## src/rtl/sisc_ctrl_mc.sv

```systemverilog
// Multi-cycle control FSM for the SISC processor: fetch/decode/execute/mem/writeback
// with decode-stage branch resolution, mem-ready stall with timeout, and a hardware halt state.
module sisc_ctrl_mc #(
    parameter int OPW    = 4,
    parameter int MMW    = 4,
    parameter int STATW  = 4,
    parameter int MEM_TO = 15
) (
    input  logic             clk,
    input  logic             rst_f,
    input  logic [OPW-1:0]   opcode,
    input  logic [MMW-1:0]   mm,
    input  logic [STATW-1:0] stat,
    input  logic             mem_rdy,
    output logic             pc_rst,
    output logic             ir_load,
    output logic             pc_write,
    output logic             pc_sel,
    output logic             br_sel,
    output logic [1:0]       alu_op,
    output logic             dm_we,
    output logic             rf_we,
    output logic             wb_sel,
    output logic             illegal,
    output logic             mem_err,
    output logic             halted
);
    typedef enum logic [2:0] {
        START0, START1, FETCH, DECODE, EXECUTE, MEM, WRITEBACK, HALT
    } state_t;

    localparam logic [OPW-1:0] OP_NOOP = OPW'(0);
    localparam logic [OPW-1:0] OP_LOD  = OPW'(1);
    localparam logic [OPW-1:0] OP_STR  = OPW'(2);
    localparam logic [OPW-1:0] OP_SWP  = OPW'(3);
    localparam logic [OPW-1:0] OP_BRA  = OPW'(4);
    localparam logic [OPW-1:0] OP_BRR  = OPW'(5);
    localparam logic [OPW-1:0] OP_BNE  = OPW'(6);
    localparam logic [OPW-1:0] OP_BNR  = OPW'(7);
    localparam logic [OPW-1:0] OP_ALU  = OPW'(8);
    localparam logic [OPW-1:0] OP_HLT  = OPW'(15);

    state_t     state, nxt;
    logic [7:0] cnt;
    logic       cond, is_lod, is_str, is_br, is_rel, taken, known, err_set;
    logic [1:0] alu_sel;

    assign is_lod = (opcode == OP_LOD);
    assign is_str = (opcode == OP_STR);
    assign is_br  = (opcode == OP_BRA) || (opcode == OP_BRR) ||
                    (opcode == OP_BNE) || (opcode == OP_BNR);
    assign is_rel = (opcode == OP_BRR) || (opcode == OP_BNR);
    assign cond   = |(stat & mm[STATW-1:0]);
    assign taken  = (((opcode == OP_BRA) || (opcode == OP_BRR)) &&  cond) ||
                    (((opcode == OP_BNE) || (opcode == OP_BNR)) && !cond);
    assign known  = is_br || is_lod || is_str || (opcode == OP_NOOP) ||
                    (opcode == OP_SWP) || (opcode == OP_ALU) || (opcode == OP_HLT);

    // ALU function for EXECUTE; WRITEBACK reuses it since opcode/mm stay stable
    always_comb begin
        alu_sel = 2'b00;
        if (opcode == OP_ALU)       alu_sel = mm[3] ? 2'b01 : 2'b00;
        else if (is_lod || is_str)  alu_sel = 2'b10;
        else if (opcode == OP_SWP)  alu_sel = 2'b11;
    end

    always_ff @(posedge clk or negedge rst_f) begin
        if (!rst_f) state <= START0;
        else        state <= nxt;
    end

    // Wait counter lives only in MEM; cleared whenever outside it
    always_ff @(posedge clk or negedge rst_f) begin
        if (!rst_f)             cnt <= '0;
        else if (state != MEM)  cnt <= '0;
        else if (!mem_rdy)      cnt <= cnt + 8'd1;
    end

    always_ff @(posedge clk or negedge rst_f) begin
        if (!rst_f)       mem_err <= 1'b0;
        else if (err_set) mem_err <= 1'b1;
    end

    always_comb begin
        nxt      = state;
        pc_rst   = 1'b0;
        ir_load  = 1'b0;
        pc_write = 1'b0;
        pc_sel   = 1'b0;
        br_sel   = 1'b0;
        alu_op   = 2'b00;
        dm_we    = 1'b0;
        rf_we    = 1'b0;
        wb_sel   = 1'b0;
        illegal  = 1'b0;
        halted   = 1'b0;
        err_set  = 1'b0;
        case (state)
            START0: begin pc_rst = 1'b1; nxt = START1; end
            START1: begin pc_rst = 1'b1; nxt = FETCH;  end
            FETCH: begin
                ir_load  = 1'b1;
                pc_write = 1'b1;
                nxt      = DECODE;
            end
            DECODE: begin
                if (is_br) begin
                    pc_write = taken;
                    pc_sel   = taken;
                    br_sel   = taken && is_rel;
                    nxt      = FETCH;
                end else if (opcode == OP_HLT) begin
                    nxt = HALT;
                end else if (!known || opcode == OP_NOOP) begin
                    illegal = !known;
                    nxt     = FETCH;
                end else begin
                    nxt = EXECUTE;
                end
            end
            EXECUTE: begin
                alu_op = alu_sel;
                nxt    = (is_lod || is_str) ? MEM : WRITEBACK;
            end
            MEM: begin
                alu_op = 2'b10;
                dm_we  = is_str;
                if (mem_rdy) begin
                    nxt = is_lod ? WRITEBACK : FETCH;
                end else if (cnt == 8'(MEM_TO - 1)) begin
                    // This is the MEM_TO-th wait cycle; give up
                    err_set = 1'b1;
                    nxt     = HALT;
                end
            end
            WRITEBACK: begin
                alu_op = alu_sel;
                rf_we  = 1'b1;
                wb_sel = is_lod;
                nxt    = FETCH;
            end
            HALT:    halted = 1'b1;
            default: nxt = START0;
        endcase
    end
endmodule

```

## config.mk

```make
export PLATFORM = ihp-sg13g2
export DESIGN_NAME = sisc_ctrl_mc
export DESIGN_NICKNAME = d
export VERILOG_FILES = /design/src/rtl/sisc_ctrl_mc.sv
export SDC_FILE = /design/constraint.sdc
export NUM_CORES = 1
export LEC_CHECK = 0
export ABC_AREA = 0
export BUFFER_PORTS_ARGS = -buffer_cell sg13g2_buf_2
export CAP_MARGIN = 20
export CORE_MARGIN = 20
export CORE_UTILIZATION = 28
export CTS_CLUSTER_DIAMETER = 200
export DETAILED_ROUTE_END_ITERATION = 7
export HOLD_SLACK_MARGIN = 0.06
export PLACE_DENSITY_LB_ADDON = 0.15
export SLEW_MARGIN = 20
export SYNTH_ARGS = -nofsm -noshare
export SYNTH_HDL_FRONTEND = slang
export SYNTH_SLANG_ARGS = --single-unit
export TNS_END_PERCENT = 5
```

## constraint.sdc

```tcl
create_clock -name clk -period 2.5 [get_ports clk]
set_input_delay 0.125 -clock clk [delete_from_list [all_inputs] [get_ports clk]]
set_output_delay 0.125 -clock clk [all_outputs]
set_load 0.02 [all_outputs]
```

Yosys cells after proc, flatten, opt, wreduce, memory -nomap -nowiden:

Cells that the tools add are included.

* bits in registers: 12
* latch bits: 0
* bits in writable memories: 0
* ROM bits: 0
* input bits: 15
* output and inout port bits: 13
* memories: 0

* $add $sub $neg: 1
* $mul: 0
* div/mod/pow operators: 0
* $lt $le $gt $ge: 0
* equality and inequality tests: 20
* shifts and indexed selects: 0
* mux-type cells: 33
* bitwise logic cells: 1
* reduce and logical (&&, ||, !) cells: 27

Operator list (number)
* $mux 1: 18
* $mux 3: 6
* $pmux 3 s6: 1
* $eq 4x3->1 const B: 4
* $mux 8: 2
* $logic_or 1x1->1: 14
* $eq 3x3->1 const B: 4
* $add 8x1->8 const B: 1
* $eq 4x2->1 const B: 2
* $eq 4x4->1 const B: 2
* $eq 8x4->1 const B: 1
* $mux 2: 4
* $eq 3x2->1 const B: 2
* $ne 3x3->1 const B: 2
* $reduce_bool 6->1: 1
* $reduce_or 2->1: 3
* $and 4x4->4: 1
* $eq 4x1->1 const B: 1
* $logic_not 4->1: 1
* $pmux 2 s2: 1
* $reduce_or 4->1: 1
* $eq 3x1->1 const B: 1
* $logic_and 1x1->1: 3
* $logic_not 3->1: 1
* other kinds (4): 5

Logic depth before layout (Yosys ltp):

Gate-level depths: netlist of the first run.

* depth in word-level cells: 16
* gate-level depth with buffers: 5
* mapped depth without buffers: 4

Least setup slack after synthesis of the first run:

No wires, ideal clock.

* path kind: flip-flop to output port
* start: register state[0]
* end: output port br_sel
* arrival: 0.865 ns
* data required time: 2.375 ns
* setup slack: 1.510 ns
* cell stages (with the launch flop): 6
* path buffers: 1
* path through: dfrbpq_1 > buf_8 > nand2_2 > nand2b_2 > nor4_2 > and2_1

* cells in the longest elaborated chain, start to end: 2

RTL lines
* from (decl): line 43 `state_t state, nxt;`
* from (signal assigned): line 69 `else state <= nxt;`
* $eq 3x2->1: line 98 `case (state)`
* $mux 1: line 98
* to (decl): line 19 `output logic br_sel,`

Every way passes these cells.

Final worst setup path of the first run:

Ends and elaborated chain as after synthesis.

==> results of run 1 <==
[final cells by class]
type | count | area [um^2] | share of cell area, %
Clock buffer | 3 | 43.5 | 2.44
Inverter | 4 | 34.5 | 1.93
Multi-Input combinational cell | 83 | 842 | 47.3
Sequential cell | 12 | 588 | 33.0
Timing Repair Buffer | 31 | 274 | 15.4
[through the flow]
| step | worst slack (ns) | total power [mW] | hold WS, ns | util, % |
|---|---|---|---|---|
| floorplan | 1.51 | 0.450 | 0.222 | - |
| detailed placement | 1.42 | 0.509 | 0.277 | 35.2 |
| global placement | 1.40 | 0.512 | 0.276 | 35.2 |
| global route | 1.13 | 0.619 | 0.158 | 36.1 |
| CTS | 1.22 | 0.595 | 0.160 | 36.1 |
| finish | 1.25 | 0.585 | 0.158 | 36.1 |
[worst min-delay path by stage]
stage	to	slack, ns	depth (start not counted)
floorplan	cnt[0]	0.22	0
global placement	mem_err	0.28	1
detailed placement	mem_err	0.28	1
CTS	cnt[4]	0.16	1
global route	cnt[4]	0.16	1
finish	cnt[4]	0.16	1
[routing by layer]
layer   vias to the layer above  routed length, um  GRT usage [%]
Metal1                      426                  -              -
Metal2                      335               1610           7.67
Metal3                        3               1480           6.09
Metal4                        0                  7              0
Metal5                        -                  0              0
[registers in the layout, summed over array words and instances, names as in the netlist]
signal	count
cnt	8
state	3
mem_err	1
[power groups by stage]
| stage | Clock [mW] | Combinational, mW | Sequential (mW) |
|---|---|---|---|
| after floorplan | 0 | 0.141 | 0.308 |
| after global placement | 0 | 0.202 | 0.311 |
| after detailed placement | 0 | 0.198 | 0.312 |
| after CTS | 0.0876 | 0.199 | 0.308 |
| after global routing | 0.0958 | 0.213 | 0.310 |
| final | 0.0831 | 0.194 | 0.307 |
[cell families (layout without fill, tap and decap cells)]
family	Yosys count	count (layout)	synth area share [%]
AND/OR/NAND/NOR	62	62	39.6
flip-flops	12	12	39.3
XOR/XNOR	8	8	7.77
buffers and inverters	6	38	4.37
AO/OA/AOI/OAI	13	13	8.97
[synth_stat cells, drive strengths merged]
cell    count  share of area [%]
nor2       17                8.5
dfrbpq     12                 39
nor3        7                4.2
nand2       6                3.2
nor2b       6                3.9
a21oi       5                3.0
a22oi       5                3.6
and3        5                4.2
xor2        5                4.9
and2        4                2.4
inv         4                2.3
nand3       3                1.8
nand4       3                2.2
nor4        3                2.9
or2         3                1.9
xnor2       3                2.9
a21o        2                1.7
buf         2                2.1
nand2b      2                1.6
nand3b      2                1.7
and4        1               0.97
o21ai       1               0.61
[worst max-delay path, delay by kind of cell (launching register included)]
family | cells | cell delay (ns)
buffers and inverters | 2 | 0.25
flip-flops | 1 | 0.18
AND/OR/NAND/NOR | 4 | 0.52
==> metrics.txt, run 1 <==
Max Cap Viol 0; power dissipated by switching net loads approximately 0.17 mW; I/O pin cnt 28; TAP cells 0; CTS root buffer sg13g2_buf_4; endpoint of the most critical register-to-register path cnt[0]; static power due to leakage 202 nW; Ant. Diodes 0; count of fill cells added during filler insertion 338; switching share of power 29.0%; reg2reg setup slack between 1.5 and 2 ns; post-route cell area about 1800 um^2; placed wire-length estimate after detailed placement approximately 2500 um; internal power 0.415 mW; achievable clock frequency 798 MHz; setup total negative slack 0 ns; vias in the first global route around 820; synthesized area divided by synthesized cell count 14.8 um^2; post-layout minimum cycle time 1.25 ns; part of the total power dissipated in sequential elements 52.6%; sequential area share after synthesis between 30% and 40%; Clk pwr share between 10% and 20%; number of H-tree branching levels 1; area growth from synthesis to layout 19.2%; CP Data Required Time ~2.4 ns; I/O Buffers 27; number of nets at the end of the flow 150; post-CTS clock slew at the launch and capture registers of the worst setup and hold paths 0.04 ns; status completed; maximum clock insertion buffer count 2; GR Util All Layers 3.40%; number of warnings reported in the yosys synthesis log 1; CP Cell Sequence buf_1 > nand2_2 > nand2b_2 > nor4_2 > and2_1 > buf_2; core outline area approximately 4900 um^2; routability cong. 0.519; CTS tree done; standard cell with the maximum stage delay on the critical path sg13g2_dfrbpq_1; Critical R2R Launch state[2]; share of layout cells above drive strength 1 roughly 29%; pins over their fanout limit 0; count of final max-slew check failures 0; final worst path period share 50.1%; relative slew slack 90.7%; Hold/Removal Path Class in -> async; maximum number of pins on one net before global-route repair 9; final non-filler cell total 133; GR Overflow Total 0; maximum fanout along the worst path 8; clock insertion delay at the later pin of the skew report between 0.15 and 0.2 ns; violation count after the first detailed-routing iteration 35; final antenna-violating net count 0; Placement Cell Area 1740 um^2; reg2reg path depth 3; final setup violating endpoints 0; post-synthesis instance total 101; Max rail drop VDD 3160 uV; mapped cell area 1500 um^2; worst endpoint data arrival time 1.13 ns; Inserted Clock Buffers 3; wire per inst 23.2 um; hold buffer count at CTS 0; detailed-route DRC error count 0; RSZ-0062 raised after global routing no; quantity of gates resized following cts 0; count of state elements after synthesis 12; Die Outline Area between 10000 and 15000 um^2; last element of the critical path br_sel; most frequent cells in the layout sg13g2_buf_2, sg13g2_nor2_1, sg13g2_dfrbpq_1; Critical Path Start Type flip-flop; number of sinks handled by clock tree synthesis 12; startpoint of the worst setup timing path state[0]; count of distinct cell types in the synthesized netlist 31; effective utilization at floorplan 30.3%; Post-Place Cells 130; worst-margin pin slew 0.234 ns; syn nets 116; Post-Route WL ~3100 um; total count of hold-check failures in the final report 0; y dimension of the die ~110 um; first-pass GRT wire length 4800 um; std cell rows 18; final clock skew 0.00153 ns; largest stage delay on the critical path 0.18 ns; Combinational Power Share 33.2%; detailed-route vias per instance 5.74; power per cell area 328 nW/um^2; initial antenna violation count 0; kind of end point of the critical path output pin; most frequent standard cell in the layout excluding fill and tap cells sg13g2_buf_2; via count of the routed design 764; number of buffers inserted to repair setup after CTS 0; First-pass DRT Iterations 5; type of the worst setup path reg -> out; floorplan die width roughly 110 um
No activity file was read; power rests on OpenSTA's default activity.
==> inputs of run 2 (changes only) <==
- clock period: 2.5 -> 1.1 ns (I/O delays scaled with it)
==> metrics.txt, run 2 (same netlist as run 1, synthesis figures left out) <==
clock insertion delay at the later pin of the skew report 0.17 ns (about the same); routability cong. 0.516 (-0.62%); final worst path period share roughly nine tenths; maximum number of pins on one net before global-route repair 9 (unchanged); final non-filler cell total 134 (+0.75%); floorplan die width 113 um (unchanged); Total Power 1.35 mW (+130%); CTS root buffer sg13g2_buf_4; Ant. Diodes 0 (unchanged); CP Data Required Time 1.04 ns (-1.34 ns); vias in the first global route 884 (+8.5%); I/O Buffers 27 (unchanged); largest registers cnt (8), state (3), mem_err (1); final clock skew 0.00107 ns (-0.000457 ns); Max rail drop VDD 3900 uV (+23%); most frequent standard cell in the layout excluding fill and tap cells sg13g2_buf_2; via count of the routed design 804 (+5.2%); number of nets at the end of the flow 151 (+0.67%); setup total negative slack 0 ns (unchanged); flip-flop count of the largest register, all copies and words added 8 (unchanged); Inserted Clock Buffers 3 (unchanged); count of final max-slew check failures 0 (unchanged); detailed-route vias per instance 6.00 (+4.5%); core outline area 4930 um^2 (unchanged); area growth from synthesis to layout 19.9%; Hold/Removal Path Class in -> async; largest stage delay on the critical path 0.21 ns (+0.03 ns); endpoint of the most critical register-to-register path cnt[6]; worst endpoint data arrival time 0.94 ns (-0.19 ns); I/O pin cnt 28 (unchanged); initial antenna violation count 0 (unchanged); pins over their fanout limit 0 (unchanged); reg2reg path depth 4 (+1); post-layout minimum cycle time about 1.0 ns; number of H-tree branching levels 1 (unchanged); GR Util All Layers 3.61% (+0.21 points); final setup violating endpoints 0 (unchanged); final antenna-violating net count 0 (unchanged); GR Overflow Total 0 (unchanged); Critical Path Start Type flip-flop; quantity of gates resized following cts 0 (unchanged); hold buffer count at CTS 0 (unchanged); detailed-route DRC error count 0 (unchanged); y dimension of the die 113 um (unchanged); placed wire-length estimate after detailed placement 2590 um (+3.7%); standard cell with the maximum stage delay on the critical path sg13g2_dfrbpq_2; achievable clock frequency 1000 MHz; total count of hold-check failures in the final report 0 (unchanged); most frequent cells in the layout sg13g2_buf_2, sg13g2_nor2_1, sg13g2_dfrbpq_1; std cell rows 18 (unchanged); RSZ-0062 raised after global routing no; post-route core utilization 36.4% (+0.22 points); First-pass DRT Iterations 4 (-1); reg2reg setup slack 0.22 ns (-1.30 ns); Post-Route WL 3110 um (+0.74%); relative slew slack 91.0% (+0.28 points); post-CTS clock slew at the launch and capture registers of the worst setup and hold paths 0.04 ns (about the same); number of sinks handled by clock tree synthesis 12 (unchanged); Max Cap Viol 0 (unchanged); Critical R2R Launch cnt[0]; share of layout cells above drive strength 1 29.9% (+1.3 points); Post-Place Cells 131 (+0.77%); largest register by flop count cnt; CTS tree done; power per cell area 752 nW/um^2 (+130%); kind of end point of the critical path output pin; maximum fanout along the worst path 5 (-3); first-pass GRT wire length 5110 um (+6.6%); maximum clock insertion buffer count 2 (unchanged); Die Outline Area 12800 um^2 (unchanged); status completed; last element of the critical path br_sel; violation count after the first detailed-routing iteration 60 (+71%); TAP cells 0 (unchanged); wire per inst 23.2 um (about the same); worst-margin pin slew 0.227 ns (-0.00708 ns); static power due to leakage 202 nW (+0.31%); effective utilization at floorplan 30.3% (unchanged); number of buffers inserted to repair setup after CTS 0 (unchanged); CP Cell Sequence nand2_2 > nand2b_2 > nor4_2 > and2_1 > buf_2; startpoint of the worst setup timing path state[1]; type of the worst setup path reg -> out
run 2: cell type report:
type / count / area (um^2)
fillers: 328 / 3140
multi-input cells: 83 / 842
flip-flops and latches: 12 / 591
repair buffers: 32 / 281
clock buffers: 3 / 43.5
inverters: 4 / 34.5
run 2: critical path: cells and delay by family, from the launching register on:
family                 cells  cell delay, ns
flip-flops                 1            0.21
AND/OR/NAND/NOR            4            0.46
buffers and inverters      1            0.10
run 2: power by group:
part,switching (mW),total [mW],internal [mW]
clock,0.0856,0.186,0.100
combinational,0.263,0.449,0.186
sequential,0.0489,0.713,0.664
run 2: how the worst min path moves through the flow:
stage / start / to / slack (ns) / depth (start not counted)
4_1_cts: rst_f / cnt[4] / 0.09 / 1
6_report: rst_f / cnt[4] / 0.09 / 1
3_5_place_dp: rst_f / cnt[4] / 0.27 / 1
5_1_grt: rst_f / cnt[3] / 0.09 / 1
2_1_floorplan: rst_f / cnt[0] / 0.15 / 0
3_3_place_gp: rst_f / cnt[4] / 0.27 / 1
run 2: per-stage QoR:
stage	cell area (um^2)	hold slack [ns]	worst slack (ns)
global route	1790	0.0862	0.0230
CTS	1790	0.0882	0.0230
finish	1790	0.0870	0.101
detailed placement	1750	0.265	0.189
floorplan	1500	0.152	0.180
global placement	1750	0.266	0.209
run 2: metal layers:
| layer | part of all wire, % | global-route usage (%) | routed length (um) |
|---|---|---|---|
| Metal2 | 50 | 8.74 | 1560 |
| Metal3 | 48 | 6.03 | 1480 |
| Metal4 | 2.1 | 0 | 66 |
| Metal5 | 0 | 0 | 0 |
==> inputs of run 3 (changes only) <==
- CELL_PAD_IN_SITES_DETAIL_PLACEMENT: not set -> 2
- CELL_PAD_IN_SITES_GLOBAL_PLACEMENT: not set -> 2
==> metrics.txt, run 3 (same netlist as run 1, synthesis figures left out) <==
status completed; reg2reg setup slack 0.18 ns (-0.04 ns); area growth from synthesis to layout 20.8%; most frequent cells in the layout sg13g2_buf_2, sg13g2_nor2_1, sg13g2_dfrbpq_1; post-layout minimum cycle time 1.04 ns (+0.0440 ns); final worst path period share 94.8% (+4.0 points); Hold/Removal Path Class in -> async; std cell rows 18 (unchanged); Die Outline Area 12800 um^2 (unchanged); static power due to leakage 194 nW (-4.0%); number of sinks handled by clock tree synthesis 12 (unchanged); y dimension of the die 113 um (unchanged); length of routed Metal3 wiring 1380 um (-6.7%); relative slew slack 91.0% (about the same); Post-Place Cells 131 (unchanged); I/O Buffers 27 (unchanged); Critical Path Start Type flip-flop; number of buffers inserted to repair setup after CTS 0 (unchanged); via count of the routed design 785 (-2.4%); final setup violating endpoints 0 (unchanged); CTS root buffer sg13g2_buf_4; post-CTS clock slew at the launch and capture registers of the worst setup and hold paths 0.04 ns (about the same); detailed-route vias per instance 5.86 (-2.4%); endpoint of the most critical register-to-register path cnt[7]; type of the worst setup path reg -> out; Metal2 Routed Length 2230 um (+42%); largest register by flop count cnt; Inserted Clock Buffers 3 (unchanged); core outline area 4930 um^2 (unchanged); floorplan die width 113 um (unchanged); First-pass DRT Iterations 4 (unchanged); placed wire-length estimate after detailed placement 3060 um (+18%); final antenna-violating net count 0 (unchanged); most frequent standard cell in the layout excluding fill and tap cells sg13g2_buf_2; reg2reg path depth 4 (unchanged); power per cell area 757 nW/um^2 (+0.72%); share of layout cells above drive strength 1 31.3% (+1.5 points); number of H-tree branching levels 1 (unchanged); RSZ-0062 raised after global routing no; kind of end point of the critical path output pin; violation count after the first detailed-routing iteration 58 (-3.3%); GR Util All Layers 4.07% (+0.46 points); Ant. Diodes 0 (unchanged); maximum fanout along the worst path 5 (unchanged); routed wl Metal4 0 um (-100%); Max rail drop VDD 2260 uV (-42%); initial antenna violation count 0 (unchanged); final non-filler cell total 134 (unchanged); first-pass GRT wire length 5760 um (+13%); hold buffer count at CTS 0 (unchanged); total count of hold-check failures in the final report 0 (unchanged); final clock skew 0.000327 ns (-0.000743 ns); pins over their fanout limit 0 (unchanged); vias in the first global route 907 (+2.6%); I/O pin cnt 28 (unchanged); maximum clock insertion buffer count 2 (unchanged); count of final max-slew check failures 0 (unchanged); flip-flop count of the largest register, all copies and words added 8 (unchanged); TAP cells 0 (unchanged); effective utilization at floorplan 30.3% (unchanged); maximum number of pins on one net before global-route repair 9 (unchanged); number of nets at the end of the flow 151 (unchanged); CP Data Required Time 1.04 ns (about the same); GR Overflow Total 0 (unchanged); worst-margin pin slew 0.227 ns (+0.000246 ns); startpoint of the worst setup timing path state[1]; Max Cap Viol 0 (unchanged); achievable clock frequency 959 MHz (-4.2%); worst endpoint data arrival time 0.99 ns (+0.05 ns); setup total negative slack 0 ns (unchanged); largest registers cnt (8), state (3), mem_err (1); routability cong. 0.502 (-2.5%); Post-Route WL 3610 um (+16%); Critical R2R Launch cnt[0]; CTS tree done; wire per inst 27.0 um (+16%); clock insertion delay at the later pin of the skew report 0.17 ns (about the same); detailed-route DRC error count 0 (unchanged)
[run 3: cell count changes in the layout (fill, tap and decap cells not counted)]
cell | previous run | this run
sg13g2_nor4_1 | 2 | 1
sg13g2_buf_1 | 5 | 4
sg13g2_nor4_2 | 1 | 2
sg13g2_buf_2 | 27 | 28
[run 3: how the worst max path moves through the flow]
stage	endpoint	slack [ns]	cells after the start
after floorplan	br_sel	0.18	5
final	pc_write	0.06	5
after detailed placement	cnt[7]	0.16	4
after global routing	pc_write	0.005	5
after CTS	pc_write	0.03	5
after global placement	cnt[7]	0.21	4
[run 3: critical path, stage by stage (launching register included)]
cell,delay [ns]
sg13g2_dfrbpq_2,0.22
sg13g2_nand2_2,0.07
sg13g2_nand2b_2,0.14
sg13g2_nor4_2,0.15
sg13g2_or2_1,0.14
sg13g2_buf_2,0.10
[run 3: final cells by class]
cell class	count	area [um^2]
fill	369	3130
clock buffer	3	43.5
timing repair buffer	32	283
multi-input combinational	83	853
inverter	4	34.5
sequential	12	591
[run 3: timing repair]
item	4_1_cts	5_1_grt
setup endpoints to repair	2	4
gates resized for setup	1	3
pin swaps	1	0
[run 3: metal layers]
layer   vias to the layer above  track usage [%]  share of wire (%)
Metal1                      426                -                  -
Metal2                      357             11.5                 62
Metal3                        2             5.55                 38
Metal4                        0                0                  0
Metal5                        -                0                  0
[run 3: report_power, final]
part / total, mW / switching, mW / internal, mW
logic: 0.468 / 0.278 / 0.190
clock network: 0.186 / 0.0858 / 0.100
registers: 0.713 / 0.0491 / 0.664
[run 3: metrics by stage]
step	hold WS (ns)	utilization, %	total power, mW	area [um^2]	worst slack, ns
after floorplan	0.152	-	1.02	1500	0.180
after global placement	0.270	35.4	1.17	1750	0.209
after detailed placement	0.274	35.4	1.18	1750	0.164
after CTS	0.0979	36.3	1.37	1790	0.0275
after global routing	0.100	36.6	1.43	1810	0.00450
final	0.0937	36.6	1.37	1810	0.0573
